`config.mk`:
```
export PLATFORM = asap7
export DESIGN_NAME = key_expansion
export DESIGN_NICKNAME = d
export VERILOG_FILES = /design/src/rtl/key_expansion.sv
export SDC_FILE = /design/constraint.sdc
export NUM_CORES = 2
export LEC_CHECK = 0
export ABC_AREA = 1
export ABC_CLOCK_PERIOD_IN_PS = 515
export BUFFER_PORTS_ARGS = -buffer_cell BUFx2_ASAP7_75t_R
export CORE_ASPECT_RATIO = 0.6
export CORE_MARGIN = 3
export CORE_UTILIZATION = 35
export CORNER = TC
export CTS_BUF_LIST = BUFx2_ASAP7_75t_R BUFx4_ASAP7_75t_R BUFx8_ASAP7_75t_R
export CTS_CLUSTER_SIZE = 25
export DETAILED_ROUTE_END_ITERATION = 16
export SYNTH_ARGS = -nofsm -noshare
export SYNTH_HDL_FRONTEND = slang
export SYNTH_SLANG_ARGS = --single-unit
```
`constraint.sdc`:
```
# times in ps, capacitances in fF
create_clock -name clk -period 515 [get_ports clk]
set_input_delay 25.75 -clock clk [delete_from_list [all_inputs] [get_ports clk]]
set_output_delay 25.75 -clock clk [all_outputs]
set_load 2 [all_outputs]
```
`src/rtl/key_expansion.sv`:
```
// AES-128 key schedule: expands a 128-bit cipher key into 11 round keys,
// producing one round key per clock after a start request.
module key_expansion (
    input  logic            clk,
    input  logic            rst,
    input  logic            start,
    input  logic [127:0]    key,
    output logic [1407:0]   expanded_key,
    output logic            busy,
    output logic            finish
);

    typedef enum logic [0:0] {
        IDLE   = 1'b0,
        EXPAND = 1'b1
    } state_t;

    // Forward S-box, entry 0x00 in the most significant byte.
    localparam logic [2047:0] SBOX_TABLE = {
        128'h637c777bf26b6fc53001672bfed7ab76,
        128'hca82c97dfa5947f0add4a2af9ca472c0,
        128'hb7fd9326363ff7cc34a5e5f171d83115,
        128'h04c723c31896059a071280e2eb27b275,
        128'h09832c1a1b6e5aa0523bd6b329e32f84,
        128'h53d100ed20fcb15b6acbbe394a4c58cf,
        128'hd0efaafb434d338545f9027f503c9fa8,
        128'h51a3408f929d38f5bcb6da2110fff3d2,
        128'hcd0c13ec5f974417c4a77e3d645d1973,
        128'h60814fdc222a908846eeb814de5e0bdb,
        128'he0323a0a4906245cc2d3ac629195e479,
        128'he7c8376d8dd54ea96c56f4ea657aae08,
        128'hba78252e1ca6b4c6e8dd741f4bbd8b8a,
        128'h703eb5664803f60e613557b986c11d9e,
        128'he1f8981169d98e949b1e87e9ce5528df,
        128'h8ca1890dbfe6426841992d0fb054bb16
    };

    function automatic logic [7:0] sbox(input logic [7:0] b);
        logic [10:0] top_bit;
        top_bit = 11'd2047 - {b, 3'b000};
        return SBOX_TABLE[top_bit -: 8];
    endfunction

    function automatic logic [31:0] sub_word(input logic [31:0] w);
        return {sbox(w[31:24]), sbox(w[23:16]), sbox(w[15:8]), sbox(w[7:0])};
    endfunction

    function automatic logic [7:0] rcon(input logic [3:0] r);
        logic [7:0] v;
        case (r)
            4'd1:    v = 8'h01;
            4'd2:    v = 8'h02;
            4'd3:    v = 8'h04;
            4'd4:    v = 8'h08;
            4'd5:    v = 8'h10;
            4'd6:    v = 8'h20;
            4'd7:    v = 8'h40;
            4'd8:    v = 8'h80;
            4'd9:    v = 8'h1b;
            4'd10:   v = 8'h36;
            default: v = 8'h00;
        endcase
        return v;
    endfunction

    state_t         state_r;
    state_t         state_next_s;
    logic [3:0]     rc_r;
    logic [3:0]     rc_next_s;
    logic [1407:0]  expanded_key_r;
    logic [1407:0]  expanded_key_next_s;
    logic [127:0]   last_r;
    logic [127:0]   last_next_s;
    logic           busy_r;
    logic           busy_next_s;
    logic           finish_r;
    logic           finish_next_s;

    logic [31:0]    rot_s;
    logic [31:0]    temp_s;
    logic [31:0]    w0_s;
    logic [31:0]    w1_s;
    logic [31:0]    w2_s;
    logic [31:0]    w3_s;
    logic [127:0]   round_key_s;

    // One FIPS-197 round step applied to the previous round key held in last_r.
    always_comb begin
        rot_s       = {last_r[23:0], last_r[31:24]};
        temp_s      = sub_word(rot_s) ^ {rcon(rc_r), 24'h000000};
        w0_s        = last_r[127:96] ^ temp_s;
        w1_s        = last_r[95:64]  ^ w0_s;
        w2_s        = last_r[63:32]  ^ w1_s;
        w3_s        = last_r[31:0]   ^ w2_s;
        round_key_s = {w0_s, w1_s, w2_s, w3_s};
    end

    // State register and all registered outputs.
    always_ff @(posedge clk) begin
        if (!rst) begin
            state_r        <= IDLE;
            rc_r           <= 4'd0;
            expanded_key_r <= 1408'd0;
            last_r         <= 128'd0;
            busy_r         <= 1'b0;
            finish_r       <= 1'b0;
        end else begin
            state_r        <= state_next_s;
            rc_r           <= rc_next_s;
            expanded_key_r <= expanded_key_next_s;
            last_r         <= last_next_s;
            busy_r         <= busy_next_s;
            finish_r       <= finish_next_s;
        end
    end

    // Next-state logic.
    always_comb begin
        state_next_s = state_r;
        case (state_r)
            IDLE: begin
                if (start) begin
                    state_next_s = EXPAND;
                end else begin
                    state_next_s = IDLE;
                end
            end
            EXPAND: begin
                if (rc_r == 4'd10) begin
                    state_next_s = IDLE;
                end else begin
                    state_next_s = EXPAND;
                end
            end
            default: state_next_s = IDLE;
        endcase
    end

    // Datapath and output next values. Slices above rc are zero while
    // expanding, so OR-ing the new round key into place writes slice rc.
    always_comb begin
        rc_next_s           = rc_r;
        expanded_key_next_s = expanded_key_r;
        last_next_s         = last_r;
        busy_next_s         = busy_r;
        finish_next_s       = 1'b0;
        case (state_r)
            IDLE: begin
                if (start) begin
                    expanded_key_next_s = {1280'd0, key};
                    last_next_s         = key;
                    rc_next_s           = 4'd1;
                    busy_next_s         = 1'b1;
                end else begin
                    busy_next_s         = 1'b0;
                end
            end
            EXPAND: begin
                expanded_key_next_s = expanded_key_r |
                                      ({1280'd0, round_key_s} << {rc_r, 7'd0});
                last_next_s         = round_key_s;
                if (rc_r == 4'd10) begin
                    rc_next_s     = 4'd0;
                    busy_next_s   = 1'b0;
                    finish_next_s = 1'b1;
                end else begin
                    rc_next_s     = rc_r + 4'd1;
                    busy_next_s   = 1'b1;
                end
            end
            default: begin
                rc_next_s   = 4'd0;
                busy_next_s = 1'b0;
            end
        endcase
    end

    assign expanded_key = expanded_key_r;
    assign busy         = busy_r;
    assign finish       = finish_r;

endmodule

```
`asap7_excerpts/config.mk`:
```
# Excerpt of asap7/config.mk
# The design's config.mk overrides what is set with ?=.
export DONT_USE_CELLS          = *x1p*_ASAP7* *xp*_ASAP7*
export DONT_USE_CELLS          += SDF* ICG*
export IO_PLACER_H             ?= M4
export IO_PLACER_V             ?= M5
export PLACE_DENSITY ?= 0.60
export MIN_ROUTING_LAYER       ?= M2
export MIN_CLK_ROUTING_LAYER   ?= M4
export MAX_ROUTING_LAYER       ?= M7
```
`asap7_excerpts/tech.lef`:
```
# Excerpt of asap7/lef/asap7_tech_1x_201209.lef
LAYER M2
  TYPE ROUTING ;
  DIRECTION HORIZONTAL ;
  WIDTH 0.018 ;
  PITCH 0.045 0.036 ;
END M2
LAYER M3
  TYPE ROUTING ;
  DIRECTION VERTICAL ;
  PITCH 0.036 ;
  WIDTH 0.018 ;
END M3
LAYER M4
  TYPE ROUTING ;
  DIRECTION HORIZONTAL ;
  PITCH 0.048 ;
  WIDTH 0.024 ;
END M4
LAYER M5
  TYPE ROUTING ;
  DIRECTION VERTICAL ;
  PITCH 0.048 ;
  WIDTH 0.024 ;
END M5
LAYER M6
  TYPE ROUTING ;
  DIRECTION HORIZONTAL ;
  PITCH 0.064 ;
  WIDTH 0.032 ;
END M6
LAYER M7
  TYPE ROUTING ;
  DIRECTION VERTICAL ;
  PITCH 0.064 ;
  WIDTH 0.032 ;
  TYPE ROUTING ;
  DIRECTION VERTICAL ;
END M7
# Excerpt of asap7/lef/asap7sc7p5t_28_R_1x_220121a.lef
SITE asap7sc7p5t
  CLASS CORE ;
  SIZE 0.054 BY 0.270 ;
END asap7sc7p5t
```
`asap7_excerpts/setRC.tcl`:
```
# Excerpt of asap7/setRC.tcl
# Resistance in kohm and capacitance in fF, per um of wire. Final timing uses extracted values instead.
set_layer_rc -layer M2 -resistance 4.62311E-02 -capacitance 1.84542E-01
set_layer_rc -layer M3 -resistance 3.63251E-02 -capacitance 1.53955E-01
set_layer_rc -layer M4 -resistance 2.03083E-02 -capacitance 1.89434E-01
set_layer_rc -layer M5 -resistance 1.93005E-02 -capacitance 1.71593E-01
set_layer_rc -layer M6 -resistance 1.18619E-02 -capacitance 1.76146E-01
set_layer_rc -layer M7 -resistance 1.25311E-02 -capacitance 1.47030E-01
set_wire_rc -signal -resistance 3.23151E-02 -capacitance 1.73323E-01
set_wire_rc -clock -resistance 5.13971E-02 -capacitance 1.44549E-01
```
`asap7_excerpts/cells.lib`:
```
/* Parts of the Liberty data used for synthesis and timing (excerpt, values as in the source).
   Cells: for some kinds of gate, the type with the most total area after synthesis. Some cells of
   the worst setup path after synthesis are included. Some of that path's arcs have their delay
   table, in full. All files have the units and conditions of the first. Everything else is left
   out. */
/* asap7/lib/NLDM/asap7sc7p5t_AO_RVT_TT_nldm_211120.lib.gz */
library (asap7sc7p5t_AO_RVT_TT_nldm_211120) {
  delay_model : table_lookup;
  capacitive_load_unit (1,ff);
  leakage_power_unit : "1pW";
  time_unit : "1ps";
  voltage_unit : "1V";
  nom_temperature : 25;
  nom_voltage : 0.7;
  operating_conditions (PVT_0P7V_25C) {
    process : 1;
    temperature : 25;
    voltage : 0.7;
  }
  cell (AO32x1_ASAP7_75t_R) {
    area : 0.11664;
    leakage_power () {
      value : 118.948;
    }
    pin (Y) {
      direction : output;
      function : "(A1 * A2 * A3) + (B1 * B2)";
      max_capacitance : 46.08;
    }
    pin (A1) {
      direction : input;
      capacitance : 0.502399;
      rise_capacitance : 0.498511;
      fall_capacitance : 0.502399;
    }
    pin (A2) {
      direction : input;
      capacitance : 0.416872;
      rise_capacitance : 0.416872;
      fall_capacitance : 0.413182;
    }
    pin (A3) {
      direction : input;
      capacitance : 0.465327;
      rise_capacitance : 0.465327;
      fall_capacitance : 0.461051;
    }
    pin (B1) {
      direction : input;
      capacitance : 0.443051;
      rise_capacitance : 0.443051;
      fall_capacitance : 0.443037;
    }
    pin (B2) {
      direction : input;
      capacitance : 0.401133;
      rise_capacitance : 0.401133;
      fall_capacitance : 0.395474;
    }
  }
}
/* asap7/lib/NLDM/asap7sc7p5t_INVBUF_RVT_TT_nldm_220122.lib.gz */
library (asap7sc7p5t_INVBUF_RVT_TT_nldm_211120) {
  lu_table_template (delay_template_7x7_x1) {
    variable_1 : input_net_transition;
    variable_2 : total_output_net_capacitance;
  }
  cell (BUFx6f_ASAP7_75t_R) {
    area : 0.1458;
    pin (Y) {
      direction : output;
      function : "A";
      max_capacitance : 184.32;
      timing () {
        related_pin : "A";
        timing_sense : positive_unate;
        timing_type : combinational;
        cell_fall (delay_template_7x7_x1) {
          index_1 ("5, 10, 20, 40, 80, 160, 320");
          index_2 ("2.88, 5.76, 11.52, 23.04, 46.08, 92.16, 184.32");
          values ( \
            "15.8558, 18.1043, 21.8641, 28.5753, 41.4033, 66.7055, 117.228", \
            "17.6858, 19.9362, 23.7036, 30.4251, 43.2495, 68.5685, 119.083", \
            "21.2604, 23.4789, 27.2467, 33.9522, 46.7578, 72.028, 122.543", \
            "27.2737, 29.6023, 33.501, 40.2615, 53.0502, 78.4474, 128.971", \
            "35.5785, 38.1133, 42.1747, 49.1103, 61.9839, 87.2891, 137.748", \
            "46.8189, 49.6562, 54.0969, 61.3466, 74.2953, 99.6163, 150.213", \
            "62.2754, 65.5446, 70.569, 78.3292, 91.6669, 116.761, 167" \
          );
        }
      }
    }
    pin (A) {
      direction : input;
      capacitance : 1.20287;
      rise_capacitance : 1.20169;
      fall_capacitance : 1.20287;
    }
  }
  cell (INVx1_ASAP7_75t_R) {
    area : 0.04374;
    leakage_power () {
      value : 51.1588;
    }
    pin (Y) {
      direction : output;
      function : "!A";
      max_capacitance : 46.08;
    }
    pin (A) {
      direction : input;
      capacitance : 0.619928;
      rise_capacitance : 0.619928;
      fall_capacitance : 0.619647;
    }
  }
}
/* asap7/lib/NLDM/asap7sc7p5t_OA_RVT_TT_nldm_211120.lib.gz */
library (asap7sc7p5t_OA_RVT_TT_nldm_211120) {
  cell (OAI21x1_ASAP7_75t_R) {
    area : 0.11664;
    leakage_power () {
      value : 140.085;
    }
    pin (Y) {
      direction : output;
      function : "(!A1 * !A2) + (!B)";
      max_capacitance : 46.08;
    }
    pin (A1) {
      direction : input;
      capacitance : 1.1124;
      rise_capacitance : 1.1124;
      fall_capacitance : 1.09705;
    }
    pin (A2) {
      direction : input;
      capacitance : 0.952497;
      rise_capacitance : 0.952497;
      fall_capacitance : 0.952422;
    }
    pin (B) {
      direction : input;
      capacitance : 1.25069;
      rise_capacitance : 1.24855;
      fall_capacitance : 1.25069;
    }
  }
}
/* asap7/lib/NLDM/asap7sc7p5t_SEQ_RVT_TT_nldm_220123.lib */
library (asap7sc7p5t_SEQ_RVT_TT_nldm_220123) {
  cell (DFFHQNx1_ASAP7_75t_R) {
    area : 0.2916;
    leakage_power () {
      value : 229.737;
    }
    pin (QN) {
      direction : output;
      function : "IQN";
      max_capacitance : 46.08;
    }
    pin (CLK) {
      direction : input;
      capacitance : 0.474736;
      rise_capacitance : 0.474467;
      fall_capacitance : 0.474736;
    }
    pin (D) {
      direction : input;
      capacitance : 0.558822;
      rise_capacitance : 0.558822;
      fall_capacitance : 0.555706;
    }
    ff (IQN,IQNN) {
      clocked_on : "CLK";
      next_state : "!D";
    }
  }
}
/* asap7/lib/NLDM/asap7sc7p5t_SIMPLE_RVT_TT_nldm_211120.lib.gz */
library (asap7sc7p5t_SIMPLE_RVT_TT_nldm_211120) {
  lu_table_template (delay_template_7x7_x1) {
    variable_1 : input_net_transition;
    variable_2 : total_output_net_capacitance;
  }
  cell (NAND2x1_ASAP7_75t_R) {
    area : 0.08748;
    leakage_power () {
      value : 91.2355;
    }
    pin (Y) {
      direction : output;
      function : "(!A) + (!B)";
      max_capacitance : 46.08;
    }
    pin (A) {
      direction : input;
      capacitance : 0.990183;
      rise_capacitance : 0.990183;
      fall_capacitance : 0.953971;
    }
    pin (B) {
      direction : input;
      capacitance : 0.990331;
      rise_capacitance : 0.988843;
      fall_capacitance : 0.990331;
    }
  }
  cell (NOR2x1_ASAP7_75t_R) {
    area : 0.08748;
    pin (Y) {
      direction : output;
      function : "(!A * !B)";
      max_capacitance : 46.08;
      timing () {
        related_pin : "A";
        timing_sense : negative_unate;
        timing_type : combinational;
        cell_rise (delay_template_7x7_x1) {
          index_1 ("5, 10, 20, 40, 80, 160, 320");
          index_2 ("0.72, 1.44, 2.88, 5.76, 11.52, 23.04, 46.08");
          values ( \
            "9.49606, 12.3667, 18.0219, 29.2492, 51.6506, 96.4158, 185.878", \
            "11.0345, 13.9278, 19.6124, 30.8605, 53.2708, 98.0424, 187.542", \
            "13.4771, 16.6966, 22.4117, 33.688, 56.1423, 100.93, 190.424", \
            "16.7342, 20.6124, 27.3509, 39.1046, 61.6119, 106.296, 196.011", \
            "20.8504, 25.9927, 34.468, 48.3573, 72.3288, 116.989, 206.751", \
            "25.2769, 32.434, 43.7216, 61.7229, 90.5384, 138.6, 228.136", \
            "29.8446, 39.6717, 55.2448, 79.5158, 115.908, 174.668, 271.132" \
          );
        }
      }
    }
    pin (A) {
      direction : input;
      capacitance : 1.00136;
      rise_capacitance : 0.963743;
      fall_capacitance : 1.00136;
    }
    pin (B) {
      direction : input;
      capacitance : 1.01718;
      rise_capacitance : 1.01718;
      fall_capacitance : 1.01471;
    }
  }
}
```
=== Cells and area after synthesis, for the excerpt's cell types ===
{| class="wikitable"
|+ Cells by type
! cell type !! count !! area of all instances (um^2)
|-
| DFFHQNx1 || 1550 || 451.980
|-
| AO32x1 || 874 || 101.943
|-
| OAI21x1 || 765 || 89.230
|-
| INVx1 || 1937 || 84.724
|-
| NAND2x1 || 784 || 68.584
|-
| NOR2x1 || 502 || 43.915
|-
| BUFx6f || 21 || 3.062
|-
| types not in the excerpt (33) || 3415 || 357.589
|-
| total || 9848 || 1201.028
|}

=== Worst setup path after synthesis, arc by arc ===
Ideal clock, no wire load.

* Path kind: flip-flop to flip-flop
* Clock arrival at the launching flip-flop: 0.0 ps

{| class="wikitable"
|+ Arcs
! cell type !! arc !! edges !! slew at the input (ps) !! load (fF) !! arc delay (ps)
|-
| DFFHQNx1 || CLK to QN || rise to fall || 0.0 || 6.90 || 73.7
|-
| BUFx6f || A to Y || fall to fall || 60.2 || 11.23 || 37.7
|-
| NOR2x1 || A to Y || fall to rise || 19.0 || 3.62 || 25.0
|-
| NOR2x1 || B to Y || rise to fall || 36.7 || 4.08 || 29.3
|-
| NAND2x1 || B to Y || fall to rise || 36.6 || 3.25 || 30.2
|-
| NAND3x1 || A to Y || rise to fall || 39.2 || 1.73 || 17.9
|-
| INVx1 || A to Y || fall to rise || 22.9 || 1.11 || 14.3
|-
| OAI21x1 || A1 to Y || rise to fall || 16.2 || 0.99 || 10.7
|-
| NAND2x1 || B to Y || fall to rise || 18.7 || 1.10 || 14.7
|-
| AOI21x1 || A1 to Y || rise to fall || 18.3 || 2.19 || 16.6
|-
| OAI21x1 || A1 to Y || fall to rise || 26.4 || 4.84 || 33.5
|-
| AOI21x1 || A1 to Y || rise to fall || 50.5 || 4.76 || 33.6
|-
| INVx2 || A to Y || fall to rise || 42.1 || 2.48 || 19.0
|-
| AOI21x1 || A2 to Y || rise to fall || 21.6 || 2.72 || 17.5
|-
| NOR2x1 || A to Y || fall to rise || 28.8 || 4.03 || 29.2
|-
| AND3x1 || A to Y || rise to rise || 42.5 || 0.55 || 30.4
|-
| OA21x2 || A1 to Y || rise to rise || 12.2 || 0.56 || 21.0
|}

* Arrival: 454.4 ps
* Required time: 497.6 ps
* Setup slack: 43.2 ps

==> results summary <==
The flow ran to the end, but the final reports show violations. The final reports fail on slew limit, setup timing. The via count of the first global-routing pass came out at just under 100k. The leakage component of the power came out at ~1500 nW. For this configuration, the core starts out at a cell density of 35.2%. The share of layout cells above drive strength 1 came out at between 30% and 40%.

The global routing stage identified its most utilized layer as M2. The worst stage delay on the critical path is roughly 66 ps. The global-route track usage on M2 is 32.2%. For this run, the detailed router's first-pass iteration total came to 6. Dividing the synthesized area by the synthesized cell count gives 0.122 um^2.

The setup skew after layout is about 18 ps. The height of the die is roughly 51 um. Once routing completed, OpenROAD measured the worst setup slack at -40.2 ps.

The sum of overflow across all layers after global routing is 0. The post-synthesis to final-layout area growth is 26.9%. The detailed router finished its first iteration with approximately 2700 violations. The number of nets still failing antenna checks after routing came out at 0. The path category of the worst min-delay check is primary input to register. The total wire length after detailed routing is roughly 61 mm. The finished cells cover around 0.0015 mm^2. The via count came out at around 120k.

Dividing the detail-routed via count by the number of cells gives ~9. The number of nets handed over by synthesis was ~10000. Summing all flip-flop and latch instances after layout gives roughly 450 um^2. Counting every sink on the clock net gives around 1600. The count of maximum capacitance violations came out at 0. The maximum vdd drop is around 3500 uV. The net count of the finished layout came out at roughly 13000. The worst setup path is captured at a register. The placement row count is between 150 and 200. The number of top-level pins is around 1500. The worst setup path is launched from a register.

Measured along the x axis, the die boundary spans just over 80 um. The count of yosys warnings during synthesis came out at 1. Setup repair after global routing could not meet its margin everywhere. The number of inserted filler cells in the final layout is between 15000 and 20000. The synthesized instance count is between 9000 and 10000. The critical path is of the register to register type.

The maximum clock path buffer count is 4. The wire length of the first global-routing pass is 79.2 mm. Setup violations remaining at the end of the flow were counted as just under 800. The combined global-route utilization of all metal layers came out at roughly 16%. The data arrival time of the worst path is between 600 and 700 ps. The count of inserted antenna diode cells came out at 0.

The H-tree generated during clock tree synthesis spans 4 levels. Of the synthesized area, sequential elements account for a little under two fifths. The multi-input combinational cells in the finished layout cover a total of roughly 600 um^2.

The detail-routed net length per standard cell is 4.50 um. The number of buffers inserted during clock tree synthesis came out at 184. The worst path in the final design needs a cycle of 555 ps, including I/O delays and setup. The clock root buffer master is BUFx8_ASAP7_75t_R.

The M4 routing resource usage after global routing is a little under an eighth. The number of design rule violations left after detail routing came out at 0. The power density over the cells came out at approximately 8500 mW/mm^2.

The core footprint came out at ~0.0034 mm^2. Buffers placed on the I/O ports in this run total about 1500. The final-report max-slew violation count is 99.

The weighted congestion reported at the end of routability-driven placement came out at roughly 0.75. Of all flip-flops after synthesis, the portion carrying an async set or reset was 0%. The clock-pin slew reported for the worst setup and hold paths after clock tree synthesis came out at a little under 20 ps. The total power came out at 13.0 mW. The data required time at the worst endpoint came out at approximately 640 ps. The maximum number of pins on one net before global-route repair is 129. The cell area after placement came out at ~0.0014 mm^2. Of all nets on the critical path, the largest fanout is 9. The worst pin sits at a relative slew slack of -20.0%. The maximum clock rate came out at roughly 1800 MHz. The count of endpoints failing hold in the final timing report is 0. The period utilization came out at 108%. The die covers 0.00419 mm^2. The CTS tree is done. The critical path goes through BUFx12f, BUFx12f, BUFx12f, BUFx12f, NAND2x2, NOR2x2, OAI21x1, AOI21x1, INVx1, NOR2x1, OAI21x1, OAI21x1, NAND2x1, AOI21x1, OAI21x1, BUFx3, NAND2x2, BUFx6f, AO32x1. For the worst-skew pair, the clock arrives at the later sink with an insertion delay of 140 ps. The post-DP HPWL is around 48 mm. The M3 track demand over resource is 30.6%. Counting flops and latches in the post-synthesis netlist gives between 1500 and 2000. The dominant synthesized flop cell is DFFHQNx1_ASAP7_75t_R.

The summed instance area of the synthesized netlist is 0.00120 mm^2. The slowest cell on the critical path is DFFHQNx2_ASAP7_75t_R. The synthesized netlist contains 40 unique library cells. The slew of the pin with the lowest slew margin came out at slightly below 400 ps.
cell usage after synthesis (63+ instances only):
cell type	instances	area share (%)
DFFHQNx1_ASAP7_75t_R	1550	38
AOI21x1_ASAP7_75t_R	821	8.0
NOR2x1_ASAP7_75t_R	502	3.7
OA211x2_ASAP7_75t_R	63	0.61
OAI22x1_ASAP7_75t_R	215	2.6
OR3x1_ASAP7_75t_R	80	0.58
INVx1_ASAP7_75t_R	1937	7.1
BUFx3_ASAP7_75t_R	70	0.51
OA21x2_ASAP7_75t_R	223	1.9
AO22x1_ASAP7_75t_R	68	0.74
NAND2x1_ASAP7_75t_R	784	5.7
AO21x1_ASAP7_75t_R	437	3.2
AND2x2_ASAP7_75t_R	274	2.0
OAI21x1_ASAP7_75t_R	765	7.4
AO32x1_ASAP7_75t_R	874	8.5
BUFx2_ASAP7_75t_R	640	3.9
NAND3x1_ASAP7_75t_R	101	1.3
AND3x1_ASAP7_75t_R	123	0.90
final timing paths:
path                                  startpoint                        endpoint  slack, ps  depth (start not counted)
setup / recovery         last_r[26]$_SDFFE_PN0P_  expanded_key[804]$_SDFFE_PN0P_        -40                         19
hold / removal                           key[92]         last_r[92]$_SDFFE_PN0P_         13                          7
setup reg to reg         last_r[26]$_SDFFE_PN0P_  expanded_key[804]$_SDFFE_PN0P_        -40                         19
hold reg to reg   expanded_key[385]$_SDFFE_PN0P_  expanded_key[385]$_SDFFE_PN0P_         53                          1
placed cells by master, fill, tap and decap left out, types with 80 or more instances in the layout:
| cell type | n |
|---|---|
| AND2x2_ASAP7_75t_R | 260 |
| NOR2x2_ASAP7_75t_R | 80 |
| OA21x2_ASAP7_75t_R | 223 |
| BUFx8_ASAP7_75t_R | 219 |
| AND3x1_ASAP7_75t_R | 119 |
| INVx1_ASAP7_75t_R | 1887 |
| NAND3x1_ASAP7_75t_R | 93 |
| NAND2x1_ASAP7_75t_R | 730 |
| INVx2_ASAP7_75t_R | 83 |
| BUFx3_ASAP7_75t_R | 1058 |
| BUFx2_ASAP7_75t_R | 2255 |
| NAND2x2_ASAP7_75t_R | 83 |
| NOR2x1_ASAP7_75t_R | 451 |
| DFFHQNx1_ASAP7_75t_R | 1532 |
| AO21x1_ASAP7_75t_R | 413 |
| BUFx6f_ASAP7_75t_R | 319 |
| OAI21x1_ASAP7_75t_R | 765 |
| AO32x1_ASAP7_75t_R | 874 |
| OAI22x1_ASAP7_75t_R | 215 |
| AOI21x1_ASAP7_75t_R | 821 |
state kept, by name (all words and copies together), names as in the netlist, named ones only:
register      cells
last_r          128
expanded_key   1408
rc_r              4
busy              1
finish            1
cell families after synthesis:
family	count (synthesis)	share of synthesized area, %
fa+ha+maj	1	0.0109
compound gates	3559	34.2
xor+xnor	18	0.240
buf+inv	2746	12.3
simple gates	1974	15.5
flops	1550	37.6
power breakdown:
group / switching, mW / leakage, nW / internal (mW) / total, mW
Clock: 1.38 / 59.6 / 1.58 / 2.96
Sequential: 0.0987 / 342 / 3.73 / 3.83
Combinational: 3.93 / 1090 / 2.28 / 6.22
Total: 5.41 / 1500 / 7.59 / 13.0
stage by stage:
| step | std cells | utilization [%] | setup WS (ps) | hold slack, ps | TNS, ps |
|---|---|---|---|---|---|
| after CTS | 13500 | 44.2 | -11.8 | 0.0842 | -198 |
| final | 13600 | 44.7 | -40.2 | 13.4 | -11754 |
| after detailed placement | 12400 | 40.9 | -37.1 | 53.0 | -6155 |
| after floorplan | 9848 | - | 43.2 | 34.3 | 0 |
| after global placement | 12400 | 40.9 | -39.7 | 53.2 | -5109 |
| after global routing | 13600 | 44.7 | -40.0 | 6.79 | -11733 |
routing by layer:
metal	wire, um	up-vias
M7	3	-
M6	194	4
M1	-	39100
M2	17700	63900
M3	26600	13300
M4	12100	2504
M5	4640	144
critical path: cells and delay by family, from the launching register on:
kind,cells,cell delay (ps)
flip-flops,1,66
AO/OA/AOI/OAI,7,161
buffers and inverters,7,168
AND/OR/NAND/NOR,5,107
what timing repair did:
action	CTS	global route
cloned	1	3
hold buffers	653	0
resized for setup	153	138
setup endpoints to repair	580	916
pin swaps	159	214
hold endpoints to repair	264	0
setup buffers	107	121
area by class of cell:
| cell class | count | share of cell area, % |
|---|---|---|
| well taps | 587 | 1.12 |
| inverters | 1978 | 5.80 |
| clock inverters | 36 | 0.234 |
| repair buffers | 3616 | 20.3 |
| multi-input cells | 5552 | 40.0 |
| clock buffers | 283 | 2.82 |
| flip-flops and latches | 1550 | 29.7 |
Power figures use the tool's default switching activity.
